===== src/rtl/rga_pkg.sv =====
// Shared constants for the Denise RGA bus decoder: register addresses (rga[8:1]),
// strobe group indices, read-source encodings and sequencer states.
package rga_pkg;

   localparam logic [7:0] RGA_IDLE     = 8'hFF;
   localparam logic [7:0] RGA_JOY0DAT  = 8'h05;
   localparam logic [7:0] RGA_JOY1DAT  = 8'h06;
   localparam logic [7:0] RGA_CLXDAT   = 8'h07;
   localparam logic [7:0] RGA_DENISEID = 8'h3E;
   localparam logic [7:0] RGA_DIWSTRT  = 8'h47;
   localparam logic [7:0] RGA_DIWSTOP  = 8'h48;
   localparam logic [7:0] RGA_CLXCON   = 8'h4C;
   localparam logic [7:0] RGA_BPLCON4  = 8'h86;
   localparam logic [7:0] RGA_CLXCON2  = 8'h87;

   localparam int GRP_W      = 10;
   localparam int GRP_BPLCON = 0;
   localparam int GRP_BPLDAT = 1;
   localparam int GRP_SPRPOS = 2;
   localparam int GRP_SPRCTL = 3;
   localparam int GRP_SPRDTA = 4;
   localparam int GRP_SPRDTB = 5;
   localparam int GRP_COLOR  = 6;
   localparam int GRP_CLXCON = 7;
   localparam int GRP_DIW    = 8;
   localparam int GRP_READ   = 9;

   typedef enum logic [1:0] {
      RD_CLXDAT   = 2'd0,
      RD_JOY0DAT  = 2'd1,
      RD_JOY1DAT  = 2'd2,
      RD_DENISEID = 2'd3
   } rd_sel_e;

   typedef enum logic {
      SEQ_IDLE  = 1'b0,
      SEQ_DRIVE = 1'b1
   } seq_state_e;

endpackage


===== src/rtl/rga_read_seq.sv =====
// Read-path sequencer: holds drive_en from a decoded read until the next cck_en,
// and pulses clx_clear when a finished (or superseded) read was CLXDAT.
module rga_read_seq
   import rga_pkg::*;
(
   input  logic    clk,
   input  logic    reset,
   input  logic    cck_en_i,
   input  logic    rd_start_i,
   input  rd_sel_e rd_sel_i,
   output logic    drive_en_o,
   output logic    clx_clear_o
);

   seq_state_e state_q, state_d;
   logic       clx_pend_q, clx_pend_d;
   logic       clx_clear_q, clx_clear_d;
   logic       finish_s;

   // Next-state: a new read always (re)enters DRIVE; a restart still retires the pending clear.
   always_comb begin
      state_d     = state_q;
      clx_pend_d  = clx_pend_q;
      clx_clear_d = 1'b0;
      finish_s    = (state_q == SEQ_DRIVE) && (cck_en_i || rd_start_i);
      if (finish_s) begin
         clx_clear_d = clx_pend_q;
      end else begin
         clx_clear_d = 1'b0;
      end
      if (rd_start_i) begin
         state_d    = SEQ_DRIVE;
         clx_pend_d = (rd_sel_i == RD_CLXDAT);
      end else if (finish_s) begin
         state_d    = SEQ_IDLE;
         clx_pend_d = 1'b0;
      end else begin
         state_d    = state_q;
         clx_pend_d = clx_pend_q;
      end
   end

   // Sequencer state register; reset abandons a pending clear.
   always_ff @(posedge clk or posedge reset) begin
      if (reset) begin
         state_q     <= SEQ_IDLE;
         clx_pend_q  <= 1'b0;
         clx_clear_q <= 1'b0;
      end else begin
         state_q     <= state_d;
         clx_pend_q  <= clx_pend_d;
         clx_clear_q <= clx_clear_d;
      end
   end

   assign drive_en_o  = (state_q == SEQ_DRIVE);
   assign clx_clear_o = clx_clear_q;

endmodule


===== src/rtl/rga_bus_decoder.sv =====
// Registered RGA bus decoder: stage 1 captures rga/data on cck_en, stage 2 decodes
// into one-hot group strobes with channel index, held data and read sequencing.
module rga_bus_decoder
   import rga_pkg::*;
#(
   parameter int NUM_SPR = 8,
   parameter int NUM_BPL = 6,
   parameter bit AGA_EN  = 1'b0
) (
   input  logic              clk,
   input  logic              reset,
   input  logic              cck_en,
   input  logic [7:0]        rga,
   input  logic [15:0]       data_in,
   output logic [GRP_W-1:0]  grp_strb,
   output logic [4:0]        chan,
   output logic [15:0]       wdata,
   output logic [1:0]        rd_sel,
   output logic              drive_en,
   output logic              clx_clear,
   output logic [7:0]        unmapped_cnt
);

   localparam int BPL_MAX = AGA_EN ? 8 : 6;
   localparam int BPL_LIM = (NUM_BPL < BPL_MAX) ? NUM_BPL : BPL_MAX;

   logic [7:0]       addr_q;
   logic [15:0]      data_q;
   logic             hit_s, unmapped_s, rd_start_s;
   logic [3:0]       grp_s;
   logic [4:0]       chan_s;
   rd_sel_e          rd_s;
   logic [GRP_W-1:0] grp_strb_q, grp_strb_d;
   logic [4:0]       chan_q, chan_d;
   logic [15:0]      wdata_q, wdata_d;
   logic [1:0]       rd_sel_q, rd_sel_d;
   logic [7:0]       cnt_q, cnt_d;

   // Stage 1: without a cck_en the address falls back to idle so each access decodes once.
   always_ff @(posedge clk or posedge reset) begin
      if (reset) begin
         addr_q <= RGA_IDLE;
         data_q <= 16'h0000;
      end else if (cck_en) begin
         addr_q <= rga;
         data_q <= data_in;
      end else begin
         addr_q <= RGA_IDLE;
         data_q <= data_q;
      end
   end

   // Address classification; disabled channels and AGA-only registers drop out as misses.
   always_comb begin
      hit_s  = 1'b1;
      grp_s  = 4'(GRP_BPLCON);
      chan_s = 5'd0;
      rd_s   = RD_CLXDAT;
      if (addr_q == RGA_IDLE) begin
         hit_s = 1'b0;
      end else if (addr_q[7:2] == 6'b100000) begin
         chan_s = {3'd0, addr_q[1:0]};
      end else if (AGA_EN && (addr_q == RGA_BPLCON4)) begin
         chan_s = 5'd4;
      end else if (addr_q[7:3] == 5'b10001) begin
         grp_s  = 4'(GRP_BPLDAT);
         chan_s = {2'd0, addr_q[2:0]};
         hit_s  = (int'(addr_q[2:0]) < BPL_LIM);
      end else if (addr_q[7:5] == 3'b101) begin
         grp_s  = 4'(GRP_SPRPOS) + {2'd0, addr_q[1:0]};
         chan_s = {2'd0, addr_q[4:2]};
         hit_s  = (int'(addr_q[4:2]) < NUM_SPR);
      end else if (addr_q[7:5] == 3'b110) begin
         grp_s  = 4'(GRP_COLOR);
         chan_s = addr_q[4:0];
      end else if (addr_q == RGA_CLXCON) begin
         grp_s  = 4'(GRP_CLXCON);
      end else if (AGA_EN && (addr_q == RGA_CLXCON2)) begin
         grp_s  = 4'(GRP_CLXCON);
         chan_s = 5'd1;
      end else if (addr_q == RGA_DIWSTRT) begin
         grp_s  = 4'(GRP_DIW);
      end else if (addr_q == RGA_DIWSTOP) begin
         grp_s  = 4'(GRP_DIW);
         chan_s = 5'd1;
      end else begin
         grp_s = 4'(GRP_READ);
         case (addr_q)
            RGA_CLXDAT:   rd_s = RD_CLXDAT;
            RGA_JOY0DAT:  rd_s = RD_JOY0DAT;
            RGA_JOY1DAT:  rd_s = RD_JOY1DAT;
            RGA_DENISEID: rd_s = RD_DENISEID;
            default:      hit_s = 1'b0;
         endcase
      end
   end

   assign unmapped_s = !hit_s && (addr_q != RGA_IDLE);
   assign rd_start_s = hit_s && (grp_s == 4'(GRP_READ));

   // Stage-2 next values: chan/wdata/rd_sel only move on a strobe, counter saturates.
   always_comb begin
      grp_strb_d = hit_s ? (10'd1 << grp_s) : 10'd0;
      chan_d     = hit_s ? chan_s : chan_q;
      wdata_d    = hit_s ? data_q : wdata_q;
      rd_sel_d   = rd_start_s ? rd_s : rd_sel_q;
      if (unmapped_s && (cnt_q != 8'hFF)) begin
         cnt_d = cnt_q + 8'd1;
      end else begin
         cnt_d = cnt_q;
      end
   end

   // Stage-2 output registers.
   always_ff @(posedge clk or posedge reset) begin
      if (reset) begin
         grp_strb_q <= 10'd0;
         chan_q     <= 5'd0;
         wdata_q    <= 16'h0000;
         rd_sel_q   <= 2'd0;
         cnt_q      <= 8'd0;
      end else begin
         grp_strb_q <= grp_strb_d;
         chan_q     <= chan_d;
         wdata_q    <= wdata_d;
         rd_sel_q   <= rd_sel_d;
         cnt_q      <= cnt_d;
      end
   end

   rga_read_seq u_read_seq (
      .clk         (clk),
      .reset       (reset),
      .cck_en_i    (cck_en),
      .rd_start_i  (rd_start_s),
      .rd_sel_i    (rd_s),
      .drive_en_o  (drive_en),
      .clx_clear_o (clx_clear)
   );

   assign grp_strb     = grp_strb_q;
   assign chan         = chan_q;
   assign wdata        = wdata_q;
   assign rd_sel       = rd_sel_q;
   assign unmapped_cnt = cnt_q;

endmodule

===== config.mk =====
export PLATFORM = asap7
export DESIGN_NAME = rga_bus_decoder
export DESIGN_NICKNAME = d
export VERILOG_FILES = /design/src/rtl/rga_pkg.sv /design/src/rtl/rga_read_seq.sv /design/src/rtl/rga_bus_decoder.sv
export SDC_FILE = /design/constraint.sdc
export NUM_CORES = 1
export LEC_CHECK = 0
export BUFFER_PORTS_ARGS = -buffer_cell BUFx2_ASAP7_75t_R
export CAP_MARGIN = 20
export CORE_MARGIN = 3
export CORE_UTILIZATION = 43
export CORNER = WC
export CTS_CLUSTER_SIZE = 14
export DETAILED_ROUTE_END_ITERATION = 10
export GPL_TIMING_DRIVEN = 0
export PLACE_DENSITY = 0.71
export SLEW_MARGIN = 10
export SYNTH_ARGS = -nofsm -noshare
export SYNTH_HDL_FRONTEND = slang
export SYNTH_SLANG_ARGS = --single-unit

===== constraint.sdc =====
# times in ps, capacitances in fF
create_clock -name clk -period 590 [get_ports clk]
set_clock_uncertainty 20 [all_clocks]
set_input_delay 118 -clock clk [delete_from_list [all_inputs] [get_ports clk]]
set_output_delay 118 -clock clk [all_outputs]
set_load 2 [all_outputs]

==> impl_results.rst, run 1 <==
.. list-table::
   :header-rows: 1

   * - Metric
     - Value
   * - Count of cell types in the netlist
     - 27
   * - Chip width
     - between 15 and 20 µm
   * - GR Util All Layers
     - under 10%
   * - Antenna diodes
     - 0
   * - Reg area
     - roughly 26 µm²
   * - Arrival time of the worst setup path
     - just over 600 ps
   * - Biggest area contributors in the synthesized netlist
     - DFFASRHQNx1_ASAP7_75t_R (55%), INVx1_ASAP7_75t_R (5.9%), AOI22x1_ASAP7_75t_R (5.3%)
   * - Setup slack of the critical path after layout
     - roughly 22 ps
   * - Io pins
     - 70
   * - Minimum hold slack
     - around 11 ps
   * - Average cell area after synthesis
     - between 0.15 and 0.2 µm²
   * - Length of routed wiring on M2
     - 333 µm
   * - First-pass GRT wire length
     - around 1600 µm
   * - Source-to-sink clock delay at the later pin of the worst-skew pair
     - approximately 96 ps
   * - Number of buffers created by CTS
     - 9
   * - Number of levels in the clock H-tree
     - 3
   * - CTS clk-pin slew, worst paths
     - 52 ps
   * - Gate Count Post-Synth
     - just over 300
   * - Post-layout net count
     - approximately 490
   * - Number of iterations in the first detailed-routing pass
     - 4
   * - Area of the multi-input gates
     - between 15 and 20 µm²
   * - Effective utilization at floorplan
     - a little under half
   * - Pre-CTS setup slack
     - ~25 ps
   * - Final weighted congestion of routability-driven global placement
     - 0.561
   * - Clock sink count
     - 68
   * - Number of global-route vias before repair
     - approximately 3000
   * - Total detailed-routing wirelength
     - about 990 µm
   * - Library cell with the highest instance count after synthesis
     - DFFASRHQNx1_ASAP7_75t_R
   * - Pleak
     - about 550 nW
   * - Most instantiated cells after synthesis
     - DFFASRHQNx1_ASAP7_75t_R (68), INVx1_ASAP7_75t_R (63), NAND2x1_ASAP7_75t_R (24)
   * - Peak supply drop
     - ~2.3 mV
   * - Total gr overflow
     - 0
   * - Primary flip-flop cell chosen by synthesis mapping
     - DFFASRHQNx1_ASAP7_75t_R
   * - Library cell with the largest summed area after synthesis
     - DFFASRHQNx1_ASAP7_75t_R
   * - Post-synthesis instance area
     - 46.9 µm²
   * - Post-synth ARST share
     - 100%
   * - Worst-case clock buffer depth
     - 2
   * - Number of resized instances in the post-cts repair step
     - 0
   * - Min-delay worst type
     - in -> async
   * - Routed wire length on M3
     - 458 µm
   * - Pin count of the biggest net entering global routing
     - 25
   * - Setup total negative slack
     - 0 ps
   * - Total half-perimeter wirelength after legalization and detailed placement
     - roughly 800 µm
   * - Overall die area
     - 271 µm²
   * - Post-layout minimum cycle time
     - between 500 and 600 ps
   * - DRC violation count after routing
     - 0
   * - Die height
     - around 16 µm
   * - Sequential area share after synthesis
     - a little over half
   * - Max frequency
     - 1.76 GHz
   * - P&R area growth vs syn
     - 26.4%
   * - Number of violations of the max-capacitance limit
     - 0
   * - Slew Limit Fails
     - 0
   * - Data required time of the critical path
     - roughly 640 ps
   * - Critical Setup Path Class
     - reg -> reg
   * - Number of register bits inferred by synthesis
     - 68
   * - Setup repair after global routing missed its margin
     - false
   * - Outcome
     - finished, final reports clean
   * - Biggest fanout along the worst timing path
     - 10
   * - Clock root buffer
     - BUFx2_ASAP7_75t_R
   * - Fill cell count
     - 570
   * - Share of the synthesized area in the top cell type
     - between 50% and 60%
   * - Slew HR
     - about 70%
   * - Share of cells above drive strength 1
     - 37.4%
   * - Tightest Pin Transition
     - 96.1 ps
   * - PD cells
     - roughly 4600 nW/µm²
   * - Number of rows in the core area
     - 37
   * - Yosys warnings
     - 1
   * - Hold Fails Final Rpt
     - 0
   * - Period Utilization, post-route
     - between 90% and 100%
   * - Number of nets with antenna violations after routing
     - 0
   * - Setup crit end kind
     - register
   * - Number of endpoints failing setup at the final stage
     - 0
   * - Avg WL per Cell
     - 1.85 µm
   * - Vias/cell
     - around 5.8
   * - Setup crit start kind
     - register
   * - Count of buffers from port buffering
     - slightly below 70
   * - Total via count in the routed design
     - between 3000 and 4000
   * - Area of the core region
     - 104 µm²
   * - Final Util
     - between 50 and 60%
   * - TritonCTS clock tree
     - built
   * - Number of DRC markers in iteration 0
     - between 60 and 70
   * - Routed length on M4
     - around 150 µm
-- power breakdown --
group          internal, mW  switching (mW)
sequential            0.110          0.0138
clock                0.0273          0.0367
combinational        0.0465          0.0400
total                 0.184          0.0906
-- kinds of logic (layout without fill, tap and decap cells) --
| group | after synthesis | count (layout) | share of synthesized area, % |
|---|---|---|---|
| buf+inv | 81 | 170 | 9.88 |
| simple gates | 83 | 83 | 16.1 |
| compound gates | 67 | 67 | 16.6 |
| flops | 68 | 68 | 54.9 |
| other cells | 1 | 68 | 0.0932 |
| xor+xnor | 7 | 7 | 2.39 |
-- cell usage in the layout, fill, tap and decap left out --
master,synthesis,routed
NOR3x1_ASAP7_75t_R,2,2
TIEHIx1_ASAP7_75t_R,1,68
OAI22x1_ASAP7_75t_R,1,1
INVx3_ASAP7_75t_R,0,3
BUFx10_ASAP7_75t_R,0,2
OAI21x1_ASAP7_75t_R,3,3
OR2x2_ASAP7_75t_R,10,10
AO221x1_ASAP7_75t_R,2,2
AOI21x1_ASAP7_75t_R,2,2
BUFx3_ASAP7_75t_R,1,1
OA211x2_ASAP7_75t_R,9,9
AO21x1_ASAP7_75t_R,11,11
AND4x1_ASAP7_75t_R,1,1
BUFx2_ASAP7_75t_R,11,93
AO32x1_ASAP7_75t_R,2,2
AND2x2_ASAP7_75t_R,19,19
OR4x1_ASAP7_75t_R,5,5
BUFx6f_ASAP7_75t_R,5,5
DFFASRHQNx1_ASAP7_75t_R,68,68
XNOR2x2_ASAP7_75t_R,7,7
INVx4_ASAP7_75t_R,0,1
AOI22x1_ASAP7_75t_R,17,17
NOR2x1_ASAP7_75t_R,4,4
AND3x1_ASAP7_75t_R,4,4
BUFx12f_ASAP7_75t_R,1,1
OA21x2_ASAP7_75t_R,20,20
INVx1_ASAP7_75t_R,63,62
NAND2x1_ASAP7_75t_R,24,24
OR5x1_ASAP7_75t_R,3,3
BUFx16f_ASAP7_75t_R,0,2
OR3x1_ASAP7_75t_R,11,11
-- area by class of cell --
class / count / share of cell area [%]
clock inverter: 3 / 0.369
tap: 74 / 3.64
multi-input combinational: 157 / 27.8
clock buffer: 13 / 2.04
inverter: 63 / 4.72
tie: 68 / 5.01
sequential: 68 / 43.5
timing repair buffer: 73 / 9.81
buffer: 18 / 3.17
-- worst max-delay path, cell delays in order (launching register included) --
cell and delay (ps):
DFFASRHQNx1_ASAP7_75t_R 128, NAND2x1_ASAP7_75t_R 54, OR3x1_ASAP7_75t_R 53, AO221x1_ASAP7_75t_R 58, AND4x1_ASAP7_75t_R 59, BUFx6f_ASAP7_75t_R 37
OAI21x1_ASAP7_75t_R 19, BUFx6f_ASAP7_75t_R 43, BUFx12f_ASAP7_75t_R 37, AOI22x1_ASAP7_75t_R 21
-- layer usage --
| layer | up-vias | track usage [%] | share of wire [%] |
|---|---|---|---|
| M7 | - | 0 | 0 |
| M6 | 0 | 0 | 0 |
| M5 | 0 | 1.91 | 4.9 |
| M4 | 46 | 3.37 | 15 |
| M3 | 170 | 8.57 | 46 |
| M2 | 1686 | 8.53 | 34 |
| M1 | 1216 | - | - |
-- final timing paths --
path                            start    endpoint  slack, ps  cells past startpoint
max in group asynchronous       reset   addr_q[2]        381                      4
hold / removal                  reset  data_q[13]         11                      2
setup / recovery            addr_q[5]    wdata[5]         22                      9
hold reg to reg             data_q[0]    wdata[0]         58                      1
min in group clk           data_in[8]   data_q[8]         24                      2
setup reg to reg            addr_q[5]    wdata[5]         22                      9
-- repair_timing --
| item | in CTS | in global routing |
|---|---|---|
| setup buffers | 0 | 2 |
| endpoints found under the setup margin | 0 | 1 |
| hold buffers | 0 | 0 |
-- per-stage QoR --
step	instances	total power [mW]	area (µm²)
4_1_cts	535	0.277	59.2
3_3_place_gp	517	0.212	57.1
3_5_place_dp	519	0.215	57.8
2_1_floorplan	374	0.189	49.9
6_report	537	0.275	59.3
5_1_grt	537	0.286	59.3
-- state kept, by name (all words and copies together) (netlist names) --
register and cells:
data_q 16, wdata 16, grp_strb 10, addr_q 8, unmapped_cnt 8, chan 5, rd_sel 2, u_read_seq.clx_clear_o 1
u_read_seq.clx_pend_q 1, u_read_seq.drive_en_o 1
(Power assumes the default switching activity.)
==> run 2: changes to the inputs <==
- SETUP_SLACK_MARGIN: not set -> 40.0
==> run 2 against run 1 <==
Non-clock buffer count grew 11. Global-route usage shrank 0.14 points. Via count grew 0.80%. Worst setup slack gained 28 ps. Core utilization grew 0.84 points. Routed wire length shrank 1.8%. Cell count grew 2.0%. Total power grew 0.20%. Combinational power grew 1%.
==> impl_results.rst, run 2 (synthesis results as in run 1) <==
.. list-table::
   :header-rows: 1

   * - Metric
     - Value
   * - CTS clk-pin slew, worst paths
     - 58 ps
   * - Slew Limit Fails
     - 0
   * - Io pins
     - 70
   * - Routed length on M4
     - ~180 µm
   * - Minimum hold slack
     - 9.95 ps
   * - Tightest Pin Transition
     - about 94 ps
   * - Post-layout minimum cycle time
     - 540 ps
   * - Area of the core region
     - ~100 µm²
   * - Effective utilization at floorplan
     - ~45%
   * - Commonest cells after routing, fill and taps aside
     - BUFx2_ASAP7_75t_R (98), DFFASRHQNx1_ASAP7_75t_R (68), TIEHIx1_ASAP7_75t_R (68)
   * - Min-delay worst type
     - in -> async
   * - Number of violations of the max-capacitance limit
     - 0
   * - Clock root buffer
     - BUFx2_ASAP7_75t_R
   * - Number of global-route vias before repair
     - around 2900
   * - DRC violation count after routing
     - 0
   * - TritonCTS clock tree
     - built
   * - Total gr overflow
     - 0
   * - PD cells
     - 4570 nW/µm²
   * - Overall power
     - between 0.2 and 0.3 mW
   * - Total half-perimeter wirelength after legalization and detailed placement
     - around 770 µm
   * - Die height
     - between 15 and 20 µm
   * - Clock sink count
     - 68
   * - Arrival time of the worst setup path
     - roughly 590 ps
   * - Critical Setup Path Class
     - reg -> reg
   * - Depth of the most critical reg-to-reg path
     - 9
   * - Avg WL per Cell
     - 1.78 µm
   * - Number of iterations in the first detailed-routing pass
     - 4
   * - First-pass GRT wire length
     - about 1500 µm
   * - Data required time of the critical path
     - about 640 ps
   * - Routed wire length on M3
     - about 420 µm
   * - Period Utilization, post-route
     - 91.5%
   * - Setup total negative slack
     - 0 ps
   * - Setup crit start kind
     - register
   * - Quantity of hold-fixing buffers added after cts
     - 0
   * - Number of DRC markers in iteration 0
     - 48
   * - Post-layout net count
     - between 400 and 500
   * - Setup repair after global routing missed its margin
     - true
   * - Most frequent standard cell in the layout excluding fill and tap cells
     - BUFx2_ASAP7_75t_R
   * - Fill cell count
     - approximately 550
   * - Setup crit end kind
     - register
   * - Length of routed wiring on M2
     - 327 µm
   * - Peak supply drop
     - roughly 2.1 mV
   * - Biggest fanout along the worst timing path
     - 10
   * - Count of buffers from port buffering
     - 69
   * - Share of cells above drive strength 1
     - 39.0%
   * - Outcome
     - finished, final reports clean
   * - Hold Fails Final Rpt
     - 0
   * - Total via count in the routed design
     - between 3000 and 4000
   * - Pin count of the biggest net entering global routing
     - 29
   * - Vias/cell
     - between 5 and 6
   * - Max frequency
     - between 1.5 and 2 GHz
   * - Worst-case clock buffer depth
     - 2
   * - Antenna diodes
     - 0
   * - GR Util All Layers
     - about 4.4%
   * - Reg area
     - approximately 26 µm²
   * - Number of rows in the core area
     - 37
   * - Area of the multi-input gates
     - ~17 µm²
   * - Chip width
     - 16.4 µm
   * - Source-to-sink clock delay at the later pin of the worst-skew pair
     - ~96 ps
   * - Finished Layout Cells
     - approximately 550
   * - Cell count after placement
     - between 500 and 600
   * - Number of levels in the clock H-tree
     - 3
   * - Final weighted congestion of routability-driven global placement
     - approximately 0.56
   * - Number of buffers created by CTS
     - 9
   * - Pleak
     - 570 nW
   * - Total detailed-routing wirelength
     - a little under 1000 µm
   * - Number of nets with antenna violations after routing
     - 0
   * - Number of endpoints failing setup at the final stage
     - 0
   * - Final Util
     - 57.8%
   * - Overall die area
     - 271 µm²
   * - P&R area growth vs syn
     - 28.2%
   * - Slew HR
     - 70.7%
-- run 2: cell types whose count changed in the layout (fill, tap and decap cells not counted) --
cell	previous run	this run
BUFx2_ASAP7_75t_R	93	98
NAND2x1_ASAP7_75t_R	24	23
INVx3_ASAP7_75t_R	3	2
NAND2x2_ASAP7_75t_R	0	1
BUFx3_ASAP7_75t_R	1	5
BUFx10_ASAP7_75t_R	2	1
INVx4_ASAP7_75t_R	1	4
BUFx8_ASAP7_75t_R	0	1
BUFx16f_ASAP7_75t_R	2	1
BUFx12f_ASAP7_75t_R	1	2
-- run 2: worst paths after layout --
check	from	endpoint	slack (ps)
max	addr_q[7]	chan[2]	50
min	reset	data_q[13]	10
max reg2reg	addr_q[7]	chan[2]	50
min reg2reg	data_q[1]	wdata[1]	55
max in group asynchronous	reset	addr_q[6]	426
min in group clk	data_in[12]	data_q[12]	24
-- run 2: where the power goes --
part	total (mW)	switching [mW]	internal, mW
clock	0.0636	0.0383	0.0253
combinational	0.0882	0.0401	0.0476
sequential	0.124	0.0136	0.110
-- run 2: area by class of cell --
class / instances / area share (%)
sequential: 68 / 42.8
multi-input combinational: 157 / 27.5
timing repair buffer: 84 / 11.0
tie: 68 / 4.94
inverter: 63 / 4.65
tap: 74 / 3.58
buffer: 18 / 3.15
clock buffer: 11 / 1.72
clock inverter: 5 / 0.678
-- run 2: metal layers --
layer | up-vias | share of wire [%] | track usage, %
M1 | 1238 | - | -
M2 | 1683 | 34 | 8.59
M3 | 179 | 43 | 7.58
M4 | 43 | 18 | 3.93
M5 | 0 | 5.6 | 1.79
M6 | 0 | 0 | 0
M7 | - | 0 | 0
-- run 2: worst max-delay path, stage by stage, from the launching register on --
cell,delay (ps)
DFFASRHQNx1_ASAP7_75t_R,128
INVx1_ASAP7_75t_R,46
OR5x1_ASAP7_75t_R,89
OA21x2_ASAP7_75t_R,44
AND4x1_ASAP7_75t_R,30
BUFx6f_ASAP7_75t_R,34
OAI21x1_ASAP7_75t_R,22
BUFx6f_ASAP7_75t_R,34
OA211x2_ASAP7_75t_R,39
BUFx3_ASAP7_75t_R,24
-- run 2: repair_timing --
| action | 4_1_cts | 5_1_grt |
|---|---|---|
| setup buffers | 4 | 9 |
| endpoints found under the hold margin | 0 | 0 |
| pin swaps | 1 | 5 |
| endpoints found under the setup margin | 11 | 19 |
| resized for setup | 0 | 4 |
| gates cloned | 0 | 0 |
-- run 2: through the flow --
stage          setup slack [ps]  cell area, µm²
4_1_cts                    39.7            59.4
5_1_grt                    38.7            60.2
3_3_place_gp               28.7            57.1
3_5_place_dp               28.9            57.7
6_report                   50.3            60.2
2_1_floorplan              57.3            49.9
==> run 3: changes to the inputs <==
- RECOVER_POWER: not set -> 50
==> run 3 against run 2 <==
Die area unchanged. Critical path depth unchanged. Fmax up 0.16%. Largest cell class unchanged. Register-to-register slack about the same. Via count up 0.48%. Final area down 0.80%. Count of clock-buffer cells in the layout unchanged.
==> impl_results.rst, run 3 (synthesis results as in run 1) <==
.. list-table::
   :header-rows: 1

   * - Metric
     - Value
   * - Finished Layout Cells
     - 548
   * - Pin count of the biggest net entering global routing
     - 29
   * - Number of stages on the worst setup path
     - 9
   * - Most frequent standard cell in the layout excluding fill and tap cells
     - BUFx2_ASAP7_75t_R
   * - Slew HR
     - 8.18%
   * - Final weighted congestion of routability-driven global placement
     - about 0.56
   * - Worst-case clock buffer depth
     - 2
   * - Period Utilization, post-route
     - 91.3%
   * - Min-delay worst type
     - in -> reg
   * - Number of levels in the clock H-tree
     - 3
   * - Number of violations of the max-capacitance limit
     - 0
   * - Count of cells along the worst hold path
     - 2
   * - Outcome
     - finished, final reports clean
   * - Tightest Pin Transition
     - 294 ps
   * - Post-layout net count
     - about 500
   * - Critical Setup Path Class
     - reg -> reg
   * - Setup repair after global routing missed its margin
     - true
   * - Number of endpoints failing setup at the final stage
     - 0
   * - Cell mode on critical path
     - BUFx6f_ASAP7_75t_R
   * - CTS clk-pin slew, worst paths
     - between 50 and 60 ps
   * - Setup slack of the critical path after layout
     - about 51 ps
   * - P&R area growth vs syn
     - 27.2%
   * - Overall die area
     - 271 µm²
   * - Arrival time of the worst setup path
     - around 590 ps
   * - Cell count after placement
     - about 520
   * - DRC violation count after routing
     - 0
   * - Family of cells with the greatest summed delay on the critical path
     - buffers and inverters
   * - Largest stage delay on the critical path
     - 127 ps
   * - Number of buffers and inverters on the critical path
     - 4
   * - Vias/cell
     - ~5.8
   * - Die height
     - 16.4 µm
   * - Post-layout minimum cycle time
     - 539 ps
   * - Cell area after placement
     - a little under 60 µm²
   * - Antenna diodes
     - 0
   * - Total non-filler cell area in the finished layout
     - around 60 µm²
   * - Number of DRC markers in iteration 0
     - between 60 and 70
   * - Fill cell count
     - between 500 and 600
   * - Number of rows in the core area
     - 37
   * - Length of routed wiring on M2
     - around 330 µm
   * - Clock root buffer
     - BUFx2_ASAP7_75t_R
   * - PD cells
     - roughly 4600 nW/µm²
   * - Quantity of hold-fixing buffers added after cts
     - 0
   * - Commonest cells after routing, fill and taps aside
     - BUFx2_ASAP7_75t_R (100), DFFASRHQNx1_ASAP7_75t_R (68), TIEHIx1_ASAP7_75t_R (68)
   * - Total gr overflow
     - 0
   * - Clock sink count
     - 68
   * - Total via count in the routed design
     - roughly 3200
   * - Setup total negative slack
     - 0 ps
   * - Critical path's slowest cell
     - DFFASRHQNx1_ASAP7_75t_R
   * - Biggest fanout along the worst timing path
     - 10
   * - Setup crit end kind
     - register
   * - Setup crit start kind
     - register
   * - Pre-CTS setup slack
     - ~29 ps
   * - Area of the core region
     - between 100 and 150 µm²
   * - Slew Limit Fails
     - 0
   * - First-pass GRT wire length
     - roughly 1500 µm
   * - Hold Fails Final Rpt
     - 0
   * - Total detailed-routing wirelength
     - 976 µm
   * - Final Util
     - roughly 57%
   * - Routed wire length on M3
     - 414 µm
   * - Source-to-sink clock delay at the later pin of the worst-skew pair
     - approximately 96 ps
   * - Minimum hold slack
     - ~25 ps
   * - TritonCTS clock tree
     - built
   * - GR Util All Layers
     - under 10%
   * - Routed length on M4
     - around 180 µm
   * - Share of cells above drive strength 1
     - just under 40%
   * - Overall power
     - 0.274 mW
   * - Data required time of the critical path
     - 637 ps
   * - Effective utilization at floorplan
     - between 40% and 50%
   * - Number of nets with antenna violations after routing
     - 0
   * - Number of buffers created by CTS
     - 9
   * - Io pins
     - 70
   * - Number of iterations in the first detailed-routing pass
     - 4
   * - Chip width
     - 16.4 µm
   * - Depth of the most critical reg-to-reg path
     - 9
   * - Count of buffers from port buffering
     - roughly 70
   * - Chain of cells forming the critical path
     - INVx1 > OR5x1 > OA21x2 > AND4x1 > BUFx6f > OAI21x1 > BUFx6f > OA211x2 > BUFx3
   * - Peak supply drop
     - 2.17 mV
   * - Avg WL per Cell
     - approximately 1.8 µm
   * - Number of global-route vias before repair
     - between 2000 and 3000
   * - Max frequency
     - 1.86 GHz
   * - Pleak
     - roughly 560 nW
   * - Total half-perimeter wirelength after legalization and detailed placement
     - ~770 µm
[run 3: power by group]
group / leakage (nW) / internal [mW] / switching [mW]
registers: 167 / 0.110 / 0.0136
clock network: 22.4 / 0.0253 / 0.0382
logic: 369 / 0.0469 / 0.0400
[run 3: path summary, 6_finish.rpt]
kind	startpoint	endpoint	slack [ps]
max in group asynchronous	reset	addr_q[6]	242
min in group asynchronous	reset	data_q[13]	69
setup reg to reg	addr_q[7]	chan[2]	51
setup / recovery	addr_q[7]	chan[2]	51
hold / removal	data_in[12]	data_q[12]	25
hold reg to reg	data_q[1]	wdata[1]	55
[run 3: final cells by class]
class                      count  area, µm²  share of cell area, %
multi-input combinational    157       16.5                   27.7
sequential                    68       25.8                   43.2
clock buffer                  11       1.04                   1.73
timing repair buffer          84       6.17                   10.3
clock inverter                 5      0.408                  0.684
tap                           74       2.16                   3.61
buffer                        18       1.90                   3.17
inverter                      63       2.76                   4.61
tie                           68       2.97                   4.98
[run 3: what timing repair did]
item,in CTS,in global routing
pin swaps,1,5
resized for setup,0,4
endpoints found under the setup margin,11,19
setup buffers,4,9
[run 3: layer usage]
layer | track usage [%] | vias to the layer above | part of all wire [%]
M7 | 0 | - | 0
M6 | 0 | 0 | 0
M5 | 1.79 | 0 | 5.6
M4 | 3.93 | 43 | 18
M3 | 7.58 | 186 | 42
M2 | 8.59 | 1691 | 34
M1 | - | 1238 | -
[run 3: worst reg2reg max path: cells and delay by family (launching register included)]
| kind | cells | stage delay [ps] |
|---|---|---|
| AO/OA/AOI/OAI | 3 | 107 |
| buffers and inverters | 4 | 140 |
| flip-flops | 1 | 127 |
| AND/OR/NAND/NOR | 2 | 119 |
